$ cat src/rtl/spu_pkg.sv
// Shared SPU definitions: datapath widths, writeback queue depth and the
// writeback entry layout.
package spu_pkg;

    localparam int DATA_W     = 128;
    localparam int REG_ADDR_W = 7;
    localparam int WB_DEPTH   = 4;
    localparam int ZMASK_W    = DATA_W / 16;

    typedef struct packed {
        logic [DATA_W-1:0]     data;
        logic [REG_ADDR_W-1:0] dest;
        logic [ZMASK_W-1:0]    zmask;
    } wb_entry_t;

endpackage

$ cat src/rtl/simd_zero_mask.sv
// Per-halfword-lane zero flags for a SIMD result quadword. In fullword mode
// each 32-bit word drives the pair of flags covering its two halfwords.
module simd_zero_mask
    import spu_pkg::*;
(
    input  logic [DATA_W-1:0]  in_data,
    input  logic               in_half,
    output logic [ZMASK_W-1:0] zmask
);

    // Flag generation: one bit per halfword lane, lane width chosen by in_half
    always_comb begin
        zmask = '0;
        for (int i = 0; i < ZMASK_W; i++) begin
            if (in_half) begin
                zmask[i] = (in_data[16*i +: 16] == 16'h0000);
            end else begin
                zmask[i] = (in_data[32*(i/2) +: 32] == 32'h0000_0000);
            end
        end
    end

endmodule

$ cat src/rtl/simd_writeback_queue.sv
// Writeback queue between the SIMD ALU and the register file. Results are
// buffered in a circular FIFO, written back in push order, and every queued
// entry is searchable for operand forwarding (youngest match wins).
// DEPTH must be a power of two, at least 2, so the pointers wrap naturally.
module simd_writeback_queue
    import spu_pkg::*;
#(
    parameter int DEPTH  = WB_DEPTH,
    parameter int ADDR_W = REG_ADDR_W
) (
    input  logic                     clk,
    input  logic                     rst_n,
    input  logic                     in_valid,
    output logic                     in_ready,
    input  logic [DATA_W-1:0]        in_data,
    input  logic [ADDR_W-1:0]        in_dest,
    input  logic                     in_half,
    output logic                     rf_we,
    input  logic                     rf_ack,
    output logic [ADDR_W-1:0]        rf_waddr,
    output logic [DATA_W-1:0]        rf_wdata,
    output logic [ZMASK_W-1:0]       rf_zmask,
    input  logic [ADDR_W-1:0]        fwd_addr,
    output logic                     fwd_hit,
    output logic [DATA_W-1:0]        fwd_data,
    output logic [$clog2(DEPTH):0]   count
);

    localparam int PTR_W = $clog2(DEPTH);
    localparam int CNT_W = PTR_W + 1;
    localparam logic [CNT_W-1:0] FULL_CNT = CNT_W'(DEPTH);

    // Entry storage is never reset; validity is tracked by the pointers/count.
    logic [DATA_W-1:0]  data_mem  [DEPTH];
    logic [ADDR_W-1:0]  dest_mem  [DEPTH];
    logic [ZMASK_W-1:0] zmask_mem [DEPTH];

    logic [PTR_W-1:0]   wr_ptr;
    logic [PTR_W-1:0]   rd_ptr;
    logic [CNT_W-1:0]   count_q;

    logic [ZMASK_W-1:0] push_zmask;
    logic               do_push;
    logic               do_pop;

    simd_zero_mask u_zero_mask (
        .in_data (in_data),
        .in_half (in_half),
        .zmask   (push_zmask)
    );

    // Handshakes: a full queue refuses input even when the head pops this cycle
    assign in_ready = (count_q < FULL_CNT);
    assign rf_we    = (count_q != '0);
    assign do_push  = in_valid && in_ready;
    assign do_pop   = rf_we && rf_ack;
    assign count    = count_q;

    // Head entry presented to the register file
    assign rf_waddr = dest_mem[rd_ptr];
    assign rf_wdata = data_mem[rd_ptr];
    assign rf_zmask = zmask_mem[rd_ptr];

    // Control state: pointers and occupancy, cleared by reset
    always_ff @(posedge clk) begin
        if (!rst_n) begin
            wr_ptr  <= '0;
            rd_ptr  <= '0;
            count_q <= '0;
        end else begin
            if (do_push) begin
                wr_ptr <= wr_ptr + 1'b1;
            end
            if (do_pop) begin
                rd_ptr <= rd_ptr + 1'b1;
            end
            case ({do_push, do_pop})
                2'b10:   count_q <= count_q + 1'b1;
                2'b01:   count_q <= count_q - 1'b1;
                default: count_q <= count_q;
            endcase
        end
    end

    // Entry storage: written at the write pointer on every accepted push
    always_ff @(posedge clk) begin
        if (do_push) begin
            data_mem[wr_ptr]  <= in_data;
            dest_mem[wr_ptr]  <= in_dest;
            zmask_mem[wr_ptr] <= push_zmask;
        end
    end

    // Forwarding: walk valid entries oldest to youngest so the youngest match
    // is the one left standing; the head still counts while it pops
    always_comb begin
        fwd_hit  = 1'b0;
        fwd_data = '0;
        for (int i = 0; i < DEPTH; i++) begin
            if ((CNT_W'(i) < count_q) &&
                (dest_mem[rd_ptr + PTR_W'(i)] == fwd_addr)) begin
                fwd_hit  = 1'b1;
                fwd_data = data_mem[rd_ptr + PTR_W'(i)];
            end
        end
    end

endmodule

$ cat config.mk
export PLATFORM = ihp-sg13g2
export DESIGN_NAME = simd_writeback_queue
export DESIGN_NICKNAME = d
export VERILOG_FILES = /design/src/rtl/spu_pkg.sv /design/src/rtl/simd_zero_mask.sv /design/src/rtl/simd_writeback_queue.sv
export SDC_FILE = /design/constraint.sdc
export NUM_CORES = 1
export LEC_CHECK = 0
export BUFFER_PORTS_ARGS = -buffer_cell sg13g2_buf_2
export CAP_MARGIN = 10
export CORE_UTILIZATION = 40
export CTS_BUF_LIST = sg13g2_buf_4 sg13g2_buf_8
export DETAILED_ROUTE_END_ITERATION = 12
export SETUP_SLACK_MARGIN = 0.1
export SKIP_LAST_GASP = 1
export SYNTH_ARGS = -nofsm -noshare
export SYNTH_HDL_FRONTEND = slang
export SYNTH_SLANG_ARGS = --single-unit
$ cat constraint.sdc
create_clock -name clk -period 3.6 [get_ports clk]
set_input_delay 0.54 -clock clk [delete_from_list [all_inputs] [get_ports clk]]
set_output_delay 0.54 -clock clk [all_outputs]
set_load 0.1 [all_outputs]
==> results of run 1 <==
placed cells by master (no fill, tap or decap), types with 2 or more instances in the layout:
cell type | synthesis | final
mux2_1 | 586 | 586
tiehi | 1 | 581
dfrbpq_1 | 581 | 579
mux4_1 | 537 | 537
buf_2 | 142 | 370
buf_1 | 746 | 336
nand2_1 | 138 | 138
nor2_1 | 138 | 138
o21ai_1 | 134 | 134
or2_1 | 130 | 129
buf_16 | 14 | 129
a221oi_1 | 128 | 128
buf_8 | 15 | 110
nor4_1 | 32 | 32
xnor2_1 | 29 | 29
nand4_1 | 16 | 16
buf_4 | 30 | 16
inv_1 | 7 | 15
a21oi_1 | 15 | 15
nor2b_1 | 5 | 5
nand3_1 | 5 | 5
a22oi_1 | 3 | 3
nor3_1 | 2 | 2
a21o_1 | 2 | 2
and2_1 | 2 | 2
nand3b_1 | 2 | 2
dfrbpq_2 | 0 | 2
cells in the mapped netlist (all sizes together):
cell    count
nand3       5
xor2        1
nand2b      1
or4         1
nor2b       6
nor4       33
mux2      586
nor2      139
a21o        2
o21ai     134
a22oi       3
inv         8
or2       130
nand4      16
xnor2      29
nand3b      2
tiehi       1
mux4      537
nand2     138
nor3        2
a221oi    128
buf       947
and2        2
dfrbpq    581
a21oi      15
per-layer routing:
layer	vias to the layer above	routed length [um]	track usage
Metal1	14100	-	-
Metal2	13100	85000	0.223
Metal3	446	74700	0.155
Metal4	6	3020	0.000922
Metal5	-	45	0
power groups by stage:
stage / combinational [W] / sequential [W] / clock, W
2_1_floorplan: 0.00691 / 0.0116 / 0
5_1_grt: 0.00661 / 0.0132 / 0.00403
6_report: 0.00627 / 0.0130 / 0.00374
4_1_cts: 0.00628 / 0.0130 / 0.00378
3_3_place_gp: 0.00621 / 0.0129 / 0
3_5_place_dp: 0.00625 / 0.0130 / 0
sequential cells by signal (all words and copies together), names as in the netlist, named ones only:
register	cells
count	3
data_mem	512
dest_mem	28
rd_ptr	2
wr_ptr	2
zmask_mem	32
worst register-to-register path, stage delays in order, from the launching register on:
cell      delay, ps
dfrbpq_1        170
buf_1           170
nor2b_1         190
nand2_1         140
nor2_1          740
buf_4           380
buf_2           210
mux2_1          200
layout make-up:
class / instances / area (sq um)
Fill cell: 10300 / 101000
Multi-Input combinational cell: 1910 / 38700
Sequential cell: 581 / 28500
Timing Repair Buffer: 863 / 12200
Tie cell: 581 / 4220
Clock buffer: 98 / 2310
Inverter: 8 / 45.4
Clock inverter: 8 / 43.5
worst paths after layout:
path	endpoint	cells after the start
min	zmask_mem[1][4]	1
max	fwd_data[106]	10
min reg2reg	zmask_mem[1][4]	1
max reg2reg	data_mem[1][23]	7
timing repair:
item / in CTS / in global routing
resized for setup: 13 / 37
setup endpoints to repair: 58 / 117
pin swaps: 5 / 9
cloned: 0 / 0
setup buffers: 2 / 1
hold buffers: 0 / 0
cells by family (layout without fill, tap and decap cells):
group	after synthesis	count (layout)
muxes	1123	1123
DFF	581	581
xor gates and xnor gates	30	30
AOI/OAI and AO/OA	282	282
buffers and inverters	955	977
and+or+nand+nor	475	475
other	1	581
stage by stage:
step	worst slack [ps]	util	power [W]	instance area, sq um
after floorplan	376	-	0.0185	79600
after global placement	466	0.447	0.0192	83500
after detailed placement	454	0.447	0.0193	83500
after CTS	102	0.460	0.0230	85900
after global routing	101	0.460	0.0239	86000
final	365	0.460	0.0230	86000
==> results.tsv, run 1 <==
metric	value	unit
vias in the first global route	29200	
post-synth cell types	33	
Post-DP HPWL	127000	um
clock latency on the worst-skew pair	400	ps
Area Growth Syn to Fin	14.1	%
antenna fix cells	0	
Sw Ratio	0.274	
P_leak	6980	nW
Top Ports	424	
part of the power in combinational logic	0.273	
Global Route Usage Sum	0.0935	
Slew Limit Fails	0	
Slew HR	0.618	
xor/xnor cell area share of the yosys netlist	0.00578	
H-Tree Depth	4	
DR DRC count	0	
Sink Count	581	
largest net degree at the start of global routing	17	
final setup vio count	0	
status	finished with violations	
Cell Pwr Density	267	nW/um^2
Crit path largest cell delay	350	ps
Sequential Power Share	0.565	
Crit-path slowest cell	buf_1	
register bit total from synthesis	581	
Int Pwr	0.0167	W
Core ar.	187000	sq um
CP Class	reg -> out	
Highest Clock Rate	309	MHz
Initial Util	0.403	
CTS Buf Count	91	
Hold Startpoint	zmask_mem[1][4]	
Worst Max-Slew Pin Slew	957	ps
Setup crit start	rd_ptr[0]	
Seq/Total Area, Yosys	0.378	
GR Overflow Total	0	
CP Cell Sequence	buf_2, buf_2, buf_1, buf_1, buf_2, mux4_1, nor2_1, or2_1, o21ai_1, buf_16	
Clock Path Buffers	3	
simple-gate share of the synthesized area	0.0521	
minimum clock period	3240	ps
Worst R2R Setup Slack	1280	ps
Post-Syn Area per Cell	21.9	sq um
Root Buffer	buf_8	
clock slew at reported path FFs	30	ps
Worst Path Arrival	2700	ps
clock skew	14.6	ps
final estimated routing congestion in global placement	0.547	
Worst Setup End Kind	output pin	
initial antenna violation count	1	
Final Cycle Share	0.899	
Fin. Hold Viols	0	
top post-synthesis cells by area	dfrbpq_1 38%, mux4_1 27%, mux2_1 14%	
CP delay by family, top	buffers and inverters	
total number of vias	27600	
Port Buf Inserts	423	
chip width	469	um
CTS tree	built	
main combinational cell family by area after synthesis	multiplexers	
worst r2r src	count[2]	
final antenna-violating net count	0	
max-cap violation count	0	
Tap Cells	0	
full die area	220000	sq um
WL final	163000	um
cell area after synthesis	75400	sq um
complex-gate fraction of the synthesized area	0.0434	
Post-Layout Cell Count	4049	
Peak VDD IR	0.00433	V
post-DR wirelength/cell	40.2	um
clock power share	0.163	
area share of the largest cell type after synthesis	0.378	
site row count	114	
post-synthesis mux area share	0.413	
via density per instance	6.82	
Die Y	469	um
setup TNS	0	ps
Worst path most repeated cell	buf_2	
# nets final	4183	
DR iter-0 viols	1677	
Worst Hold Class	reg -> reg	
Post-Place Cells	3940	
post-synth top area cell	dfrbpq_1	
first-pass GRT wire length	240000	um
first-pass iteration count of the detailed router	5	
Post-Synthesis Cells	3447	
Startpoint Class	flip-flop	
RSZ-0062 raised after global routing	false	
number of max-fanout violations in the final report	1	
share of layout cells above drive strength 1	0.156	
final hold slack	316	ps
WP data required	3060	ps
worst-path maximum fanout	8	
violated checks	fanout limit	
CP bufs+invs	6	
synth warn	1	
Sw Pwr	0.00630	W
Note: power is estimated with default switching activity, not from simulation.
==> inputs of run 2 (changes only) <==
Settings changed: BUFFER_PORTS_ARGS -buffer_cell sg13g2_buf_2 to default, DONT_BUFFER_PORTS from default to 1, TNS_END_PERCENT from default to 1.
==> run 2 against run 1 <==
  * The flow still finishes with violations (fanout limit)
  * Wire length fell by 0.42%
  * Non-clock buffer count fell by 74
  * Flip-flop and latch count did not move
  * Largest power group unchanged
==> results.tsv, run 2 (synthesized netlist as in run 1, its figures left out) <==
metric	value	unit
most flop-heavy register	data_mem	
Fin. Hold Viols	0	
Slew HR	0.762	
Top Ports	424	
max-cap violation count	0	
worst-path maximum fanout	8	
Post-DP HPWL	126000	um
final setup vio count	0	
Worst Setup End Kind	output pin	
share of layout cells above drive strength 1	0.0833	
CP Class	reg -> out	
Metal2 wire length	84600	um
DR iter-0 viols	1525	
Cell Pwr Density	275	nW/um^2
Regs by FF count	data_mem (512), zmask_mem (32), dest_mem (28)	
setup TNS	0	ps
Slew Limit Fails	0	
Worst Max-Slew Pin Slew	598	ps
final antenna-violating net count	0	
Startpoint Class	flip-flop	
clock slew at reported path FFs	30	ps
CTS Buf Count	91	
Worst Hold Class	in -> reg	
RSZ-0062 raised after global routing	true	
Final Cycle Share	0.913	
Post-Layout Cell Count	3975	
WP data required	3060	ps
P_leak	7070	nW
minimum clock period	3290	ps
CTS tree	built	
number of max-fanout violations in the final report	1	
first-pass iteration count of the detailed router	5	
largest net degree at the start of global routing	17	
clock skew	46.0	ps
Port Buf Inserts	0	
WL final	162000	um
DR WL Metal4	2780	um
max reg flops	512	
FF-to-FF path depth	8	
DR DRC count	0	
site row count	114	
total number of vias	27500	
Peak VDD IR	0.00337	V
most frequent cells in the layout	586 x mux2_1, 581 x tiehi, 579 x dfrbpq_1	
post-DR wirelength/cell	40.8	um
# nets final	4109	
final estimated routing congestion in global placement	0.550	
placed cell area	78900	sq um
first-pass GRT wire length	234000	um
Core ar.	187000	sq um
Tap Cells	0	
Worst Path Arrival	2750	ps
worst hold path stage count	1	
commonest non-fill, non-tap cell in the layout	mux2_1	
Highest Clock Rate	304	MHz
via density per instance	6.91	
Global Route Usage Sum	0.0917	
Post-Place Cells	3777	
chip width	469	um
full die area	220000	sq um
vias in the first global route	28400	
Die Y	469	um
final instance area	82800	sq um
violated checks	fanout limit	
initial antenna violation count	2	
clock latency on the worst-skew pair	440	ps
status	finished with violations	
Initial Util	0.403	
Area Growth Syn to Fin	9.87	%
Sink Count	581	
Clock Path Buffers	3	
final hold slack	250	ps
Root Buffer	buf_8	
Metal3 Routed Length	74700	um
GR Overflow Total	0	
H-Tree Depth	4	
## run 2: changes by cell type in the layout (fill, tap and decap cells not counted), moves of 3 or more
cell | previous run | this run
inv_1 | 15 | 10
buf_2 | 370 | 73
antennanp | 0 | 3
buf_4 | 16 | 12
buf_8 | 110 | 235
buf_16 | 129 | 0
dlygate4sd3_1 | 0 | 88
buf_1 | 336 | 478
## run 2: final cells by class
type                       instances  area, sq um
inverter                           8         45.4
timing repair buffer             789         9000
antenna                            3         16.3
tie                              581         4220
fill                           10600       104000
sequential                       581        28500
clock buffer                      97         2290
clock inverter                     6         41.7
multi-input combinational       1910        38700
## run 2: critical path: stages, from the launching register on
cell and delay [ps]:
dfrbpq_1 190, buf_1 220, buf_2 230, buf_1 220, buf_1 280, buf_1 310
buf_2 260, mux4_1 270, nor2_1 60, or2_1 80, o21ai_1 80, buf_8 130
## run 2: final timing paths
path	to	slack, ps	start
max	fwd_data[44]	310	rd_ptr[0]
max reg2reg	data_mem[3][35]	1090	count[2]
min reg2reg	zmask_mem[1][4]	320	zmask_mem[1][4]
min	data_mem[3][81]	250	in_data[81]
## run 2: metal layers
metal | vias up | share of wire | track usage
Metal2 | 13100 | 0.52 | 0.217
Metal1 | 13900 | - | -
Metal3 | 417 | 0.46 | 0.155
Metal4 | 6 | 0.017 | 0.000696
Metal5 | - | 0.00027 | 0
## run 2: stage by stage
| step | utilization | power, W | setup slack [ps] |
|---|---|---|---|
| 6_report | 0.443 | 0.0228 | 314 |
| 3_5_place_dp | 0.422 | 0.0190 | 477 |
| 5_1_grt | 0.443 | 0.0237 | 22.6 |
| 3_3_place_gp | 0.422 | 0.0189 | 503 |
| 4_1_cts | 0.435 | 0.0227 | 20.3 |
| 2_1_floorplan | - | 0.0185 | 376 |
## run 2: power by group
part / internal, W / switching [W]
clock: 0.00199 / 0.00175
sequential: 0.0114 / 0.00162
combinational: 0.00319 / 0.00290
total: 0.0165 / 0.00626
## run 2: repair_timing
| item | CTS | global route |
|---|---|---|
| hold buffers | 0 | 88 |
| pin swaps | 0 | 4 |
| gates resized for setup | 2 | 38 |
| setup buffers | 0 | 4 |
| endpoints found under the hold margin | 0 | 313 |
| endpoints found under the setup margin | 65 | 136 |
==> inputs of run 3 (changes only) <==
Settings changed: CORE_UTILIZATION 40 to 69, PLACE_DENSITY from default to 0.88.
==> run 3 against run 2 <==
  * The run still ends with fanout limit unresolved
  * Clock skew down 35 ps
  * Sequential power hardly changed
  * Cell area shrank 2.0%
  * Worst setup slack worse by 150 ps
  * Register-to-register slack barely moved
  * Cell count shrank 2.9%
  * First-iteration DRC count is 83% higher
  * Combinational power about the same
  * Via count is 8.7% higher
  * Clock power fell by 1%
  * Die area decreased by 39%
  * Global-route usage grew 6.3 points
==> results.tsv, run 3 (synthesized netlist as in run 1, its figures left out) <==
metric	value	unit
Top Ports	424	
CTS tree	built	
Worst Setup End Kind	output pin	
FF-to-FF path depth	8	
# hold bufs at CTS	0	
clock slew at reported path FFs	30	ps
number of max-fanout violations in the final report	1	
Tap Cells	0	
Worst R2R Setup Slack	1090	ps
minimum clock period	3440	ps
Die Y	365	um
Fin. Hold Viols	0	
hold endpoint	data_mem[1][32]	
antenna fix cells	0	
post-DR wirelength/cell	42.1	um
share of layout cells above drive strength 1	0.0842	
final estimated routing congestion in global placement	0.537	
Port Buf Inserts	0	
final setup vio count	0	
CTS Buf Count	90	
clock latency on the worst-skew pair	380	ps
Peak VDD IR	0.00473	V
site row count	87	
Worst Path Arrival	2900	ps
Initial Util	0.695	
status	finished with violations	
Root Buffer	buf_8	
Final Cycle Share	0.954	
Post-DP HPWL	126000	um
Global Route Usage Sum	0.154	
Worst Max-Slew Pin Slew	538	ps
full die area	134000	sq um
initial antenna violation count	0	
Slew HR	0.785	
worst flop-to-flop path endpoint	data_mem[0][83]	
first-pass GRT wire length	242000	um
worst hold path stage count	1	
worst-path maximum fanout	8	
Regs by FF count	data_mem (512), zmask_mem (32), dest_mem (28)	
violated checks	fanout limit	
GRT Metal3 Usage	0.224	
final antenna-violating net count	0	
WP data required	3060	ps
commonest non-fill, non-tap cell in the layout	mux2_1	
Post-Layout Cell Count	3859	
Highest Clock Rate	291	MHz
Startpoint Class	flip-flop	
DR DRC count	0	
CP Class	reg -> out	
chip width	365	um
RSZ-0062 raised after global routing	true	
worst r2r src	count[2]	
DR iter-0 viols	2785	
Setup crit start	rd_ptr[1]	
first-pass iteration count of the detailed router	5	
Layout Utilization	0.748	
most flop-heavy register	data_mem	
vias in the first global route	29500	
max-cap violation count	0	
P_leak	2370	nW
total number of vias	29800	
setup TNS	0	ps
Clock Path Buffers	3	
Slew Limit Fails	0	
Core ar.	108000	sq um
Metal4 Usage GRT	0.0106	
H-Tree Depth	4	
GRT Max-Usage Layer	Metal2	
max reg flops	512	
Hold Startpoint	in_data[32]	
# nets final	4000	
Cell Pwr Density	282	nW/um^2
GR Overflow Total	0	
Post-Place Cells	3760	
Area Growth Syn to Fin	7.68	%
WL final	163000	um
Sink Count	581	
largest net degree at the start of global routing	17	
via density per instance	7.73	
routing usage on Metal2	0.400	
most frequent cells in the layout	586 x mux2_1, 581 x tiehi, 580 x dfrbpq_1	
clock skew	11.2	ps
Worst Hold Class	in -> reg	
-- run 3: cell count changes in the layout (fill, tap and decap cells not counted), moves of 2 or more --
| cell | delta |
|---|---|
| buf_2 | -2 |
| inv_1 | -3 |
| antennanp | -3 |
| dlygate4sd3_1 | -88 |
| buf_1 | -17 |
| inv_2 | -2 |
-- run 3: how the worst max path moves through the flow --
stage                              end  slack [ps]  depth (start not counted)
after floorplan           fwd_data[27]         380                         12
after global placement     fwd_data[4]         500                         12
after detailed placement  fwd_data[88]         370                         12
after CTS                 fwd_data[88]          20                         13
after global routing      fwd_data[82]          10                         11
final                     fwd_data[28]         160                         10
-- run 3: per-stage QoR --
step	area [sq um]	setup WS [ps]	power (W)	hold WS, ps
floorplan	79600	376	0.0185	299
CTS	81100	23.6	0.0228	221
finish	81200	165	0.0229	278
global placement	78700	499	0.0187	308
detailed placement	78700	371	0.0191	311
global route	81200	9.67	0.0236	192
-- run 3: power breakdown --
part,switching (W),total (W),internal (W)
clock network,0.00168,0.00369,0.00200
logic,0.00298,0.00611,0.00313
registers,0.00172,0.0131,0.0114
total,0.00639,0.0229,0.0165
-- run 3: per-layer routing --
layer,wire (um),up-vias
Metal5,182,-
Metal4,11400,20
Metal3,67200,1616
Metal2,83800,14500
Metal1,-,13700
-- run 3: layout make-up --
class	instances	area (sq um)
tie	581	4220
timing repair buffer	681	7390
sequential	581	28500
inverter	8	45.4
clock buffer	98	2310
multi-input combinational	1910	38700
fill	3927	27300
-- run 3: critical path, cell delays in order (launching register included) --
cell and delay (ps):
dfrbpq_1 290, buf_1 220, buf_2 230, buf_2 220
buf_1 260, buf_1 250, buf_1 290, mux4_1 300
a221oi_1 140, o21ai_1 160, buf_8 150
-- run 3: timing repair --
item	4_1_cts	5_1_grt
setup buffers	0	1
pin swaps	0	5
gates resized for setup	10	30
endpoints found under the setup margin	88	117
